**src/rtl/bcd_serial_adder_if.sv**
```systemverilog
// rtl/bcd_serial_adder_if.sv - start/busy/done operand and result bundle for bcd_serial_adder
interface bcd_serial_adder_if #(
  parameter int DIGITS = 4
);
  logic                start;
  logic                sub;
  logic [4*DIGITS-1:0] a;
  logic [4*DIGITS-1:0] b;
  logic                busy;
  logic                done;
  logic [4*DIGITS-1:0] sum;
  logic                carry_out;
  logic                invalid;

  modport master (
    output start, sub, a, b,
    input  busy, done, sum, carry_out, invalid
  );

  modport slave (
    input  start, sub, a, b,
    output busy, done, sum, carry_out, invalid
  );
endinterface

```
**src/rtl/bcd_serial_adder.sv**
```systemverilog
// rtl/bcd_serial_adder.sv - digit-serial BCD add/subtract, LSD first, one digit per clock
module bcd_serial_adder #(
  parameter int DIGITS = 4
) (
  input  logic              clk,
  input  logic              rst_n,
  bcd_serial_adder_if.slave bus
);
  localparam int IW = (DIGITS > 1) ? $clog2(DIGITS) : 1;

  typedef enum logic [1:0] {IDLE, CALC, DONE} state_t;

  state_t              state;
  logic [4*DIGITS-1:0] a_q;
  logic [4*DIGITS-1:0] b_q;
  logic [4*DIGITS-1:0] sum_q;
  logic [IW-1:0]       idx;
  logic                sub_q;
  logic                carry;
  logic                carry_out_q;
  logic                invalid_q;
  logic                busy_q;
  logic                done_q;

  logic                any_bad;
  logic [3:0]          bd;
  logic [4:0]          t;
  logic [3:0]          s_d;
  logic                c_d;

  always_comb begin
    any_bad = 1'b0;
    for (int i = 0; i < DIGITS; i++) begin
      if (bus.a[4*i +: 4] > 4'd9 || bus.b[4*i +: 4] > 4'd9) any_bad = 1'b1;
    end
  end

  // Operands are shifted right each CALC cycle, so the active digit is always nibble 0.
  always_comb begin
    bd  = sub_q ? (4'd9 - b_q[3:0]) : b_q[3:0];
    t   = {1'b0, a_q[3:0]} + {1'b0, bd} + {4'd0, carry};
    s_d = t[3:0];
    c_d = 1'b0;
    if (t > 5'd9) begin
      s_d = t[3:0] + 4'd6;
      c_d = 1'b1;
    end
  end

  always_ff @(posedge clk or negedge rst_n) begin
    if (!rst_n) begin
      state       <= IDLE;
      a_q         <= '0;
      b_q         <= '0;
      sum_q       <= '0;
      idx         <= '0;
      sub_q       <= 1'b0;
      carry       <= 1'b0;
      carry_out_q <= 1'b0;
      invalid_q   <= 1'b0;
      busy_q      <= 1'b0;
      done_q      <= 1'b0;
    end else begin
      case (state)
        IDLE, DONE: begin
          state  <= IDLE;
          busy_q <= 1'b0;
          done_q <= 1'b0;
          if (bus.start) begin
            sub_q <= bus.sub;
            if (any_bad) begin
              invalid_q   <= 1'b1;
              sum_q       <= '0;
              carry_out_q <= 1'b0;
              done_q      <= 1'b1;
              state       <= DONE;
            end else begin
              invalid_q <= 1'b0;
              a_q       <= bus.a;
              b_q       <= bus.b;
              idx       <= '0;
              carry     <= bus.sub;
              busy_q    <= 1'b1;
              state     <= CALC;
            end
          end
        end
        CALC: begin
          sum_q[4*idx +: 4] <= s_d;
          carry             <= c_d;
          a_q               <= a_q >> 4;
          b_q               <= b_q >> 4;
          if (idx == IW'(DIGITS - 1)) begin
            carry_out_q <= c_d;
            busy_q      <= 1'b0;
            done_q      <= 1'b1;
            state       <= DONE;
          end else begin
            idx <= idx + 1'b1;
          end
        end
        default: begin
          state  <= IDLE;
          busy_q <= 1'b0;
          done_q <= 1'b0;
        end
      endcase
    end
  end

  assign bus.busy      = busy_q;
  assign bus.done      = done_q;
  assign bus.sum       = sum_q;
  assign bus.carry_out = carry_out_q;
  assign bus.invalid   = invalid_q;
endmodule

```
**src/flat_wrapper.sv**
```systemverilog
// flat-port wrapper written by rule: the top's interface ports become plain ports
module bcd_serial_adder_flat 
#(
  parameter int DIGITS = 4
)
  (clk, rst_n, bus_start, bus_sub, bus_a, bus_b, bus_busy, bus_done, bus_sum, bus_carry_out, bus_invalid);
  bcd_serial_adder_if #(.DIGITS(DIGITS)) bus_i ();
  input  logic clk;
  input  logic rst_n;
  input wire logic [$bits(bus_i.start)-1:0] bus_start;
  input wire logic [$bits(bus_i.sub)-1:0] bus_sub;
  input wire logic [$bits(bus_i.a)-1:0] bus_a;
  input wire logic [$bits(bus_i.b)-1:0] bus_b;
  output wire logic [$bits(bus_i.busy)-1:0] bus_busy;
  output wire logic [$bits(bus_i.done)-1:0] bus_done;
  output wire logic [$bits(bus_i.sum)-1:0] bus_sum;
  output wire logic [$bits(bus_i.carry_out)-1:0] bus_carry_out;
  output wire logic [$bits(bus_i.invalid)-1:0] bus_invalid;
  assign bus_i.start = bus_start;
  assign bus_i.sub = bus_sub;
  assign bus_i.a = bus_a;
  assign bus_i.b = bus_b;
  assign bus_busy = bus_i.busy;
  assign bus_done = bus_i.done;
  assign bus_sum = bus_i.sum;
  assign bus_carry_out = bus_i.carry_out;
  assign bus_invalid = bus_i.invalid;
  bcd_serial_adder #(.DIGITS(DIGITS)) u_core (.clk(clk), .rst_n(rst_n), .bus(bus_i));
endmodule
```
**config.mk**
```make
export PLATFORM = ihp-sg13g2
export DESIGN_NAME = bcd_serial_adder_flat
export DESIGN_NICKNAME = d
export VERILOG_FILES = /design/src/rtl/bcd_serial_adder_if.sv /design/src/rtl/bcd_serial_adder.sv /design/src/flat_wrapper.sv
export SDC_FILE = /design/constraint.sdc
export NUM_CORES = 1
export LEC_CHECK = 0
export ABC_AREA = 0
export BUFFER_PORTS_ARGS = -buffer_cell sg13g2_buf_2
export CAP_MARGIN = 20
export CORE_ASPECT_RATIO = 1.5
export CORE_UTILIZATION = 55
export DETAILED_ROUTE_END_ITERATION = 7
export HOLD_SLACK_MARGIN = 0.08
export MAX_ROUTING_LAYER = Metal4
export PLACE_DENSITY = 0.8
export REMOVE_ABC_BUFFERS = 1
export SLEW_MARGIN = 5
export SYNTH_ARGS = -nofsm -noshare
export SYNTH_HDL_FRONTEND = slang
export SYNTH_SLANG_ARGS = --single-unit
```
**constraint.sdc**
```tcl
create_clock -name clk -period 2.9 [get_ports clk]
set_input_delay 0.58 -clock clk [delete_from_list [all_inputs] [get_ports clk]]
set_output_delay 0.58 -clock clk [all_outputs]
set_load 0.02 [all_outputs]
```
**ihp-sg13g2_excerpts/config.mk**
```make
# Some lines of ihp-sg13g2/config.mk
# A value set with ?= is a default, which the design's own settings replace.
export DONT_USE_CELLS += \
sg13g2_lgcp_1 \
sg13g2_sighold \
sg13g2_slgcp_1 \
sg13g2_dfrbp_2
export IO_PLACER_V ?= Metal2
export IO_PLACER_H ?= Metal3
export MIN_ROUTING_LAYER    ?= Metal2
export MAX_ROUTING_LAYER    ?= Metal5
```
**ihp-sg13g2_excerpts/tech.lef**
```lef
# Some lines of ihp-sg13g2/lef/sg13g2_tech.lef
LAYER Metal1
  TYPE ROUTING ;
  DIRECTION HORIZONTAL ;
  PITCH 0.42 ;
  WIDTH 0.16 ;
END Metal1
LAYER Metal2
  TYPE ROUTING ;
  DIRECTION VERTICAL ;
  PITCH 0.48 ;
  WIDTH 0.20 ;
END Metal2
LAYER Metal3
  TYPE ROUTING ;
  DIRECTION HORIZONTAL ;
  PITCH 0.42 ;
  WIDTH 0.20 ;
END Metal3
LAYER Metal4
  TYPE ROUTING ;
  DIRECTION VERTICAL ;
  PITCH 0.48 ;
  WIDTH 0.20 ;
END Metal4
LAYER Metal5
  TYPE ROUTING ;
  DIRECTION HORIZONTAL ;
  PITCH 0.42 ;
  WIDTH 0.20 ;
END Metal5
# Some lines of ihp-sg13g2/lef/sg13g2_stdcell.lef
SITE CoreSite
  CLASS CORE ;
  SIZE 0.48 BY 3.78 ;
END CoreSite
```
**ihp-sg13g2_excerpts/setRC.tcl**
```tcl
# Some lines of ihp-sg13g2/setRC.tcl
# Resistance in kohm and capacitance in pF, per um of wire. Final timing uses extracted values instead.
set_layer_rc -layer Metal2 -resistance 2.53519E-03 -capacitance 1.69121E-04
set_layer_rc -layer Metal3 -resistance 1.54329E-03 -capacitance 1.82832E-04
set_layer_rc -layer Metal4 -resistance 6.31424E-04 -capacitance 1.66454E-04
set_layer_rc -layer Metal5 -resistance 6.84051E-04 -capacitance 8.57431E-05
set_wire_rc -signal -resistance 2.07259E-03 -capacitance 1.73072E-04
set_wire_rc -clock -resistance 2.48603E-03 -capacitance 1.44812E-04
```
**ihp-sg13g2_excerpts/cells.lib**
```liberty
/* Excerpt of the cell library that the flow read, with its values unchanged. It holds, for a
   selection of cell families, the type with the most total area after synthesis (run 1). Some cells
   of the worst setup path after layout (run 1) are included. Delay tables are given for some arcs
   of that path. Of an arc's conditions, only those that set its delay on the path are kept.
   Everything else is left out. */
/* ihp-sg13g2/lib/sg13g2_stdcell_typ_1p20V_25C.lib */
library (sg13g2_stdcell_typ_1p20V_25C) {
  delay_model : table_lookup;
  capacitive_load_unit (1,pf);
  leakage_power_unit : "1pW";
  time_unit : "1ns";
  voltage_unit : "1V";
  nom_temperature : 25;
  nom_voltage : 1.2;
  operating_conditions (sg13g2_stdcell_typ_1p20V_25C) {
    process : 1;
    temperature : 25;
    voltage : 1.2;
  }
  lu_table_template (TIMING_DELAY_7x7ds1) {
    variable_1 : input_net_transition;
    variable_2 : total_output_net_capacitance;
  }
  cell (sg13g2_a221oi_1) {
    area : 14.5152;
    cell_leakage_power : 157.856;
    pin (Y) {
      direction : "output";
      function : "!((A1*A2)+(B1*B2)+C1)";
      timing () {
        related_pin : "A2";
        timing_sense : negative_unate;
        timing_type : combinational;
        when : "(A1 * B1 * !B2 * !C1)";
        cell_rise (TIMING_DELAY_7x7ds1) {
          index_1 ("0.0186, 0.0966, 0.174, 0.3294, 0.6408, 1.263, 2.5074");
          index_2 ("0.001, 0.0234, 0.039, 0.0648, 0.108, 0.18, 0.3");
          values ( \
            "0.118621, 0.318279, 0.455509, 0.682144, 1.06126, 1.69295, 2.74547", \
            "0.148888, 0.349803, 0.48724, 0.714417, 1.09371, 1.72585, 2.77782", \
            "0.16945, 0.373222, 0.510878, 0.738071, 1.11769, 1.74922, 2.80309", \
            "0.200227, 0.415539, 0.554807, 0.782205, 1.16219, 1.79458, 2.84683", \
            "0.241427, 0.486626, 0.633852, 0.867223, 1.24912, 1.88153, 2.93511", \
            "0.2868, 0.592015, 0.759565, 1.01333, 1.41199, 2.05194, 3.10514", \
            "0.339234, 0.742133, 0.949066, 1.24206, 1.68704, 2.36914, 3.44898" \
          );
        }
      }
    }
    pin (A1) {
      direction : "input";
      capacitance : 0.00296655;
    }
    pin (A2) {
      direction : "input";
      capacitance : 0.00300247;
    }
    pin (B1) {
      direction : "input";
      capacitance : 0.00292453;
    }
    pin (B2) {
      direction : "input";
      capacitance : 0.00302059;
    }
    pin (C1) {
      direction : "input";
      capacitance : 0.0028559;
    }
  }
  cell (sg13g2_dfrbpq_1) {
    area : 48.9888;
    cell_leakage_power : 510.516;
    pin (Q) {
      direction : "output";
      function : "IQ";
    }
    pin (CLK) {
      direction : "input";
      capacitance : 0.00276968;
    }
    pin (D) {
      direction : "input";
      capacitance : 0.00141962;
    }
    pin (RESET_B) {
      direction : "input";
      capacitance : 0.00508666;
    }
    ff (IQ,IQN) {
      clear : "RESET_B'";
      clocked_on : "CLK";
      next_state : "D";
    }
  }
  cell (sg13g2_o21ai_1) {
    area : 9.072;
    cell_leakage_power : 126.64;
    pin (Y) {
      direction : "output";
      function : "!((A1+A2)*B1)";
      timing () {
        related_pin : "A1";
        timing_sense : negative_unate;
        timing_type : combinational;
        cell_fall (TIMING_DELAY_7x7ds1) {
          index_1 ("0.0186, 0.0966, 0.174, 0.3294, 0.6408, 1.263, 2.5074");
          index_2 ("0.001, 0.0234, 0.039, 0.0648, 0.108, 0.18, 0.3");
          values ( \
            "0.0463427, 0.141384, 0.206096, 0.312835, 0.491527, 0.788969, 1.28459", \
            "0.0732122, 0.176555, 0.241735, 0.348663, 0.527427, 0.824863, 1.32033", \
            "0.089886, 0.206298, 0.274053, 0.382101, 0.560917, 0.858647, 1.35448", \
            "0.11147, 0.254549, 0.329951, 0.444608, 0.626838, 0.925009, 1.42063", \
            "0.137592, 0.328458, 0.419869, 0.550991, 0.749079, 1.05726, 1.55546", \
            "0.166737, 0.433131, 0.552685, 0.716619, 0.949946, 1.29328, 1.81636", \
            "0.199399, 0.565233, 0.732938, 0.954609, 1.25187, 1.66783, 2.264" \
          );
        }
      }
    }
    pin (A1) {
      direction : "input";
      capacitance : 0.00337155;
    }
    pin (A2) {
      direction : "input";
      capacitance : 0.0033406;
    }
    pin (B1) {
      direction : "input";
      capacitance : 0.00320963;
    }
  }
}
```
=== Cells and area after synthesis (run 1), for the excerpt's cell types ===
{| class="wikitable"
|+ Instances and area
! cell !! number !! area (um^2)
|-
| dfrbpq_1 || 56 || 2743.4
|-
| o21ai_1 || 53 || 480.8
|-
| a221oi_1 || 20 || 290.3
|-
| other types (27) || 232 || 2108.1
|-
| total || 361 || 5622.6
|}

=== Slew, load and delay along the final worst setup path (run 1) ===
With extracted wires. A load is pins plus wire; the timer also models wire resistance, so a delay can differ from the table's value at that load.

* Kind: flip-flop to flip-flop
* Clock arrival at the launching flip-flop: 0.2320 ns

{| class="wikitable"
|+ Arc by arc
! cell !! pins !! transitions !! input wire delay (ns) !! slew at the input (ns) !! output load (pF) !! arc delay (ns) !! arrival at the output (ns)
|-
| dfrbpq_1 || CLK -> Q || rise -> rise || 0.0000 || 0.0489 || 0.0168 || 0.2168 || 0.4488
|-
| buf_1 || A -> X || rise -> rise || 0.0002 || 0.0761 || 0.0338 || 0.1689 || 0.6180
|-
| nand2_1 || B -> Y || rise -> fall || 0.0008 || 0.1435 || 0.0173 || 0.1525 || 0.7712
|-
| xnor2_1 || B -> Y || fall -> rise || 0.0001 || 0.1207 || 0.0333 || 0.2843 || 1.0557
|-
| nor3_2 || A -> Y || rise -> fall || 0.0002 || 0.2967 || 0.0276 || 0.1604 || 1.2163
|-
| a22oi_1 || A1 -> Y || fall -> rise || 0.0002 || 0.1088 || 0.0040 || 0.1032 || 1.3197
|-
| a21oi_1 || A2 -> Y || rise -> fall || 0.0000 || 0.0853 || 0.0036 || 0.0803 || 1.4001
|-
| a221oi_1 || A2 -> Y || fall -> rise || 0.0000 || 0.0759 || 0.0237 || 0.3442 || 1.7443
|-
| o21ai_1 || A1 -> Y || rise -> fall || 0.0005 || 0.3496 || 0.0022 || 0.1207 || 1.8655
|}

* Data arrival time: 1.8655 ns
* Required time: 3.0014 ns
* Path slack: 1.1359 ns

==> results of run 1 <==
## cells in the mapped netlist, drive strengths merged
master,instances
or2,1
mux2,7
dfrbpq,56
or3,1
xor2,1
nor2,34
nand2b,15
nand4,7
xnor2,9
a21oi,25
buf,22
inv,33
nor2b,4
nand3b,2
nor3,7
a22oi,7
a221oi,20
o21ai,53
a21o,6
nor4,2
and2,6
nand3,27
nand2,16
## path summary, 6_finish.rpt
| kind | endpoint | slack, ns |
|---|---|---|
| setup / recovery | u_core.bus.sum[2] | 1.14 |
| hold / removal | u_core.a_q[13] | 0.29 |
| setup reg to reg | u_core.bus.sum[2] | 1.14 |
| hold reg to reg | u_core.a_q[13] | 0.29 |
| max in group asynchronous | u_core.bus.carry_out | 1.63 |
| min in group asynchronous | u_core.a_q[4] | 0.53 |
## registers in the layout (all words and copies together) (netlist names)
signal                cells
u_core.idx                2
u_core.bus.carry_out      1
u_core.b_q               16
u_core.bus.invalid        1
u_core.sub_q              1
u_core.a_q               16
u_core.bus.sum           16
u_core.carry              1
u_core.state              2
## cells by family after synthesis
group | synth area share (%)
and+or+nand+nor | 18.78
AOI/OAI and AO/OA | 20.65
xor gates and xnor gates | 2.582
DFF | 48.79
muxes | 2.291
buffers and inverters | 6.906
## metrics by stage
step	hold slack, ns	power [uW]
2_1_floorplan	0.2645	1921
3_3_place_gp	0.2747	2121
3_5_place_dp	0.2801	2152
4_1_cts	0.2948	2419
5_1_grt	0.3041	2561
6_report	0.2915	2423
## cell type report
class                      count  area [um^2]  share of cell area [%]
clock buffer                   9        130.6                   2.070
inverter                      33        179.6                   2.846
multi-input combinational    250         2491                   39.47
sequential                    56         2743                   43.46
timing repair buffer          92        767.5                   12.16
## metal layers
layer   up-vias  global-route usage (%)
Metal5        -                       -
Metal4        0                  0.2244
Metal3      108                   10.89
Metal2     1292                   23.04
Metal1     1476                       -
## worst max-delay path, cell delays in order, from the launching register on
cell and delay, ns:
dfrbpq_1 0.22, buf_1 0.17, nand2_1 0.15, xnor2_1 0.28, nor3_2 0.16, a22oi_1 0.10, a21oi_1 0.08, a221oi_1 0.34
o21ai_1 0.12
## power by group through the flow
stage | Sequential (uW) | Clock (uW) | Combinational, uW
final | 1350 | 276 | 798
after global routing | 1360 | 306 | 893
after global placement | 1360 | 0 | 763
after floorplan | 1370 | 0 | 553
after CTS | 1350 | 279 | 791
after detailed placement | 1360 | 0 | 788
==> out/metrics.cfg, run 1 <==
[clocking]
clk_latency_ns=0.24
clk_pin_slew_ns=0.05
postCtsSetupBuffers=0
cts-buffers-inserted=9
cts_tree=built
clkSinkCount=56
cts-root-buf=buf_4
cts_hold_buf=0
cts.repair.resized=0
cts.path.max_buffers=2
htree_levels=3

[setup_path]
worst-setup-path-type=reg -> reg
rr_startpoint=u_core.sub_q
crit_fanout=7
cp-end-kind=register
cp-startpoint=u_core.sub_q
critical_path_required_ns=3.00
crit_path_start_kind=register
crit_arrival_ns=1.87
reg2reg_depth=8

[power_and_ir_drop]
power_frac_comb_pct=32.9
p_sw_uw=736.1
seqPwrFrac_pct=55.7
leakage_uw=0.2545
powerDensity_nw_per_um2=383.8
peakVddDrop_mv=6.280
switching_share_pct=30.39
p_int_uw=1686
pwr-share-clk_pct=11.4

[yosys]
synthTopCellsByArea=dfrbpq_1 49%, o21ai_1 8.6%, a221oi_1 5.2%
avgSynthCellArea_um2=15.58
synthCells=361
yosysUniqueCellTypes=30
netlist_area_um2=5623
ys_ff_latch=56
seq_area_frac_synth_pct=48.79
yosysTopAreaCell=dfrbpq_1
ys_warn_count=1
synth_top_area_share_pct=48.79

[worst_hold_path]
hold_class=reg -> reg
hold_depth=2
min-delay-start=u_core.a_q[13]

[run_status]
status=finished, final reports clean

[place]
gp_congestion=0.6356
dp_slack_ns=0.9865
port_buffers=55
place_area_um2=6182
post-place-cells=431
place_hpwl_mm=8.628

[sta]
fanout_violations=0
relSlewSlack_pct=86.06
setup_viol=0
tightest_slew_ns=0.3496
hold_viol_final=0
clock.fmax_mhz=566.9
finalSetupTns_ns=0
final.setup.worst_slack_ns=1.136
rsz0062_at_grt=no
fin_skew_ns=0.01051
final_max_slew_viol_count=0
min_period_ns=1.764
fin_crit_sh_pct=60.83

[routing]
vias=2876
finalWirelength_mm=10.70
drt-metal2-wl_mm=5.946
ant_nets=0
highest_layer=Metal4
via_per_inst=6.536
first_pass_iters=4
drc=0
first_iter_violations=174
metal3_wirelength_mm=4.083
wl_per_cell_um=24.32
dr_wl_metal4_um=670

[floorplan]
dieArea_um2=18670
n_tap_cell=0
initial_core_util_pct=56.63
core_um2=9928
io_pins=56
num_rows=32
die_w_um=117.6
die_y_um=158.8

[final_layout]
n_antenna_cell=0
final_common_cell=dfrbpq_1
finalNonFillerCells=440
area_growth_pct=12.26
final_nets=478
fin_area_um2=6312
drive_gt1_share_pct=15.91
fin_util_pct=63.58
fillCellCount=533
layout_common_cells=56 x dfrbpq_1, 55 x buf_2, 53 x o21ai_1, 37 x buf_1, 34 x nor2_1

[global_routing]
first_global_vias=2815
antenna_found_initial=0
gr-usage-all-layers_pct=11.34
grt-ovfl-total=0
grt_pass1_wl_mm=17.52
grt_max_degree=9

[run]
max_cap_violations=0

No activity file was read; power rests on OpenSTA's default activity.
==> inputs of run 2 (changes only) <==
--- a/config.mk
+++ b/config.mk
@@ -9,11 +9,11 @@
 export BUFFER_PORTS_ARGS = -buffer_cell sg13g2_buf_2
 export CAP_MARGIN = 20
 export CORE_ASPECT_RATIO = 1.5
-export CORE_UTILIZATION = 55
+export CORE_UTILIZATION = 51
 export DETAILED_ROUTE_END_ITERATION = 7
 export HOLD_SLACK_MARGIN = 0.08
 export MAX_ROUTING_LAYER = Metal4
-export PLACE_DENSITY = 0.8
+export PLACE_DENSITY = 0.78
 export REMOVE_ABC_BUFFERS = 1
 export SLEW_MARGIN = 5
 export SYNTH_ARGS = -nofsm -noshare
==> constraint.sdc (replaced) <==
create_clock -name clk -period 1.45 [get_ports clk]
set_input_delay 0.29 -clock clk [delete_from_list [all_inputs] [get_ports clk]]
set_output_delay 0.29 -clock clk [all_outputs]
set_load 0.02 [all_outputs]
==> out/metrics.cfg, run 2 (synthesis gave the netlist of run 1 again) <==
[sta]
rsz0062_at_grt=yes
min_period_ns=1.420  ; -0.3444 ns
fin_crit_sh_pct=97.91  ; +37 points
final.setup.worst_slack_ns=0.03034  ; -1.106 ns
fanout_violations=0  ; unchanged
final_max_slew_viol_count=0  ; unchanged
clock.fmax_mhz=704.4  ; +24%
fin_hold_ws_ns=0.2350  ; -0.05648 ns
setup_viol=0  ; unchanged
fin_skew_ns=0.004413  ; -0.006101 ns
relSlewSlack_pct=90.12  ; +4.1 points
tightest_slew_ns=0.2477  ; -0.1019 ns
hold_viol_final=0  ; unchanged

[final_layout]
final_common_cell=buf_2
fillCellCount=566  ; +6.2%
regArea_um2=2747  ; +0.13%
final_nets=516  ; +7.9%
n_antenna_cell=0  ; unchanged
finalNonFillerCells=478  ; +8.6%
layout_common_cells=66 x buf_2, 60 x buf_1, 54 x dfrbpq_1, 53 x o21ai_1
area_growth_pct=18.94
multi_input_area_um2=2529  ; +1.5%
fin_area_um2=6688  ; +5.9%
drive_gt1_share_pct=19.87  ; +4.0 points

[routing]
finalWirelength_mm=11.18  ; +4.5%
via_per_inst=6.276  ; -4.0%
drt-metal2-wl_mm=6.161  ; +3.6%
first_iter_violations=189  ; +8.6%
vias=3000  ; +4.3%
ant_nets=0  ; unchanged
first_pass_iters=5  ; +1
drc=0  ; unchanged
metal3_wirelength_mm=4.221  ; +3.4%
dr_wl_metal4_um=794  ; +19%
wl_per_cell_um=23.38  ; -3.8%

[setup_path]
worst-setup-path-type=reg -> reg
critPathMaxStageDelay_ns=0.21  ; -0.13 ns
r2r-end=u_core.bus.sum[2]
rr_startpoint=u_core.sub_q
ff2ff_setup_slack_ns=0.03  ; -1.11 ns
critical_path_depth=9  ; +1
crit_buf_inv=2  ; +1
crit_path_start_kind=register
crit_arrival_ns=1.53  ; -0.34 ns
crit_fanout=4  ; -3
worst_path_max_delay_cell=dfrbpq_2
cp-startpoint=u_core.sub_q
crit_path_end=u_core.bus.sum[2]
critical_path_required_ns=1.56  ; -1.44 ns
reg2reg_depth=9  ; +1
worstPathCellList=xnor2_1 > a21oi_2 > xnor2_1 > buf_1 > o21ai_1 > a21oi_1 > a221oi_1 > buf_2 > o21ai_1
cp_top_family=compound AO/OA/AOI/OAI gates
cp-end-kind=register

[floorplan]
dieArea_um2=19750  ; +5.8%
n_tap_cell=0  ; unchanged
initial_core_util_pct=52.76  ; -3.9 points
num_rows=33  ; +3.1%
die_w_um=120.7  ; +2.7%
core_um2=10660  ; +7.3%
io_pins=56  ; unchanged
die_y_um=163.6  ; +3.0%

[clocking]
cts-root-buf=buf_4
htree_levels=3  ; unchanged
clkSinkCount=56  ; unchanged
clk_pin_slew_ns=0.05  ; about the same
cts_hold_buf=0  ; unchanged
cts_tree=built
clk_latency_ns=0.23  ; about the same
cts.path.max_buffers=2  ; unchanged
cts-buffers-inserted=9  ; unchanged

[run_status]
status=finished, final reports clean

[power_and_ir_drop]
power_uw=5161  ; +110%
peakVddDrop_mv=14.56  ; +130%
powerDensity_nw_per_um2=771.6  ; +100%
leakage_uw=0.2828  ; +11%

[global_routing]
antenna_found_initial=0  ; unchanged
first_global_vias=2851  ; +1.3%
grt_pass1_wl_mm=17.69  ; +0.95%
gr-usage-all-layers_pct=10.90  ; -0.44 points
grt-ovfl-total=0  ; unchanged
grt_max_degree=9  ; unchanged

[place]
post-place-cells=459  ; +6.5%
place_hpwl_mm=8.941  ; +3.6%
dp_slack_ns=-0.01345  ; -1.000 ns
port_buffers=55  ; unchanged
gp_congestion=0.6690  ; +5.3%
place_area_um2=6434  ; +4.1%

[worst_hold_path]
hold_class=in -> reg

[run]
max_cap_violations=0  ; unchanged

-- run 2: cell types whose count changed in the layout (fill, tap and decap cells not counted), sizes merged --
cell	before	now
buf	101	139
-- run 2: per-layer routing --
layer | track usage [%] | part of all wire [%] | up-vias
Metal1 | - | - | 1549
Metal2 | 21.57 | 55 | 1332
Metal3 | 10.82 | 38 | 119
Metal4 | 0.3293 | 7.1 | 0
Metal5 | - | 0 | -
-- run 2: how the worst min path moves through the flow --
stage / cells after the start / start / slack, ns / endpoint
detailed placement: 2 / u_core.b_q[13] / 0.28 / u_core.b_q[13]
global placement: 2 / u_core.a_q[13] / 0.27 / u_core.a_q[13]
global route: 3 / bus_a[12] / 0.20 / u_core.a_q[12]
CTS: 3 / bus_a[12] / 0.21 / u_core.a_q[12]
floorplan: 2 / u_core.a_q[13] / 0.26 / u_core.a_q[13]
finish: 3 / bus_a[12] / 0.23 / u_core.a_q[12]
-- run 2: area by class of cell --
type / count / area share [%]
Inverter: 33 / 2.686
Sequential cell: 56 / 41.07
Multi-Input combinational cell: 250 / 37.82
Timing Repair Buffer: 130 / 16.47
Clock buffer: 9 / 1.953
-- run 2: worst reg2reg max path, stage by stage, from the launching register on --
cell and delay (ns):
dfrbpq_2 0.21, xnor2_1 0.17, a21oi_2 0.14, xnor2_1 0.16, buf_1 0.10, o21ai_1 0.10
a21oi_1 0.10, a221oi_1 0.12, buf_2 0.14, o21ai_1 0.07
-- run 2: power breakdown --
group	switching, uW	internal, uW
sequential	146	2560
combinational	1110	815
clock	302	229
-- run 2: timing repair --
| action | 4_1_cts | 5_1_grt |
|---|---|---|
| setup buffers | 2 | 8 |
| gates resized for setup | 0 | 12 |
| pin swaps | 2 | 13 |
| setup endpoints to repair | 10 | 14 |
| endpoints found under the hold margin | 0 | 0 |
-- run 2: through the flow --
stage                     util [%]  setup TNS (ns)
after floorplan                  -          -6.832
after global placement       60.37               0
after detailed placement     60.37        -0.02799
after CTS                    61.75               0
after global routing         62.75         -0.4796
final                        62.75               0
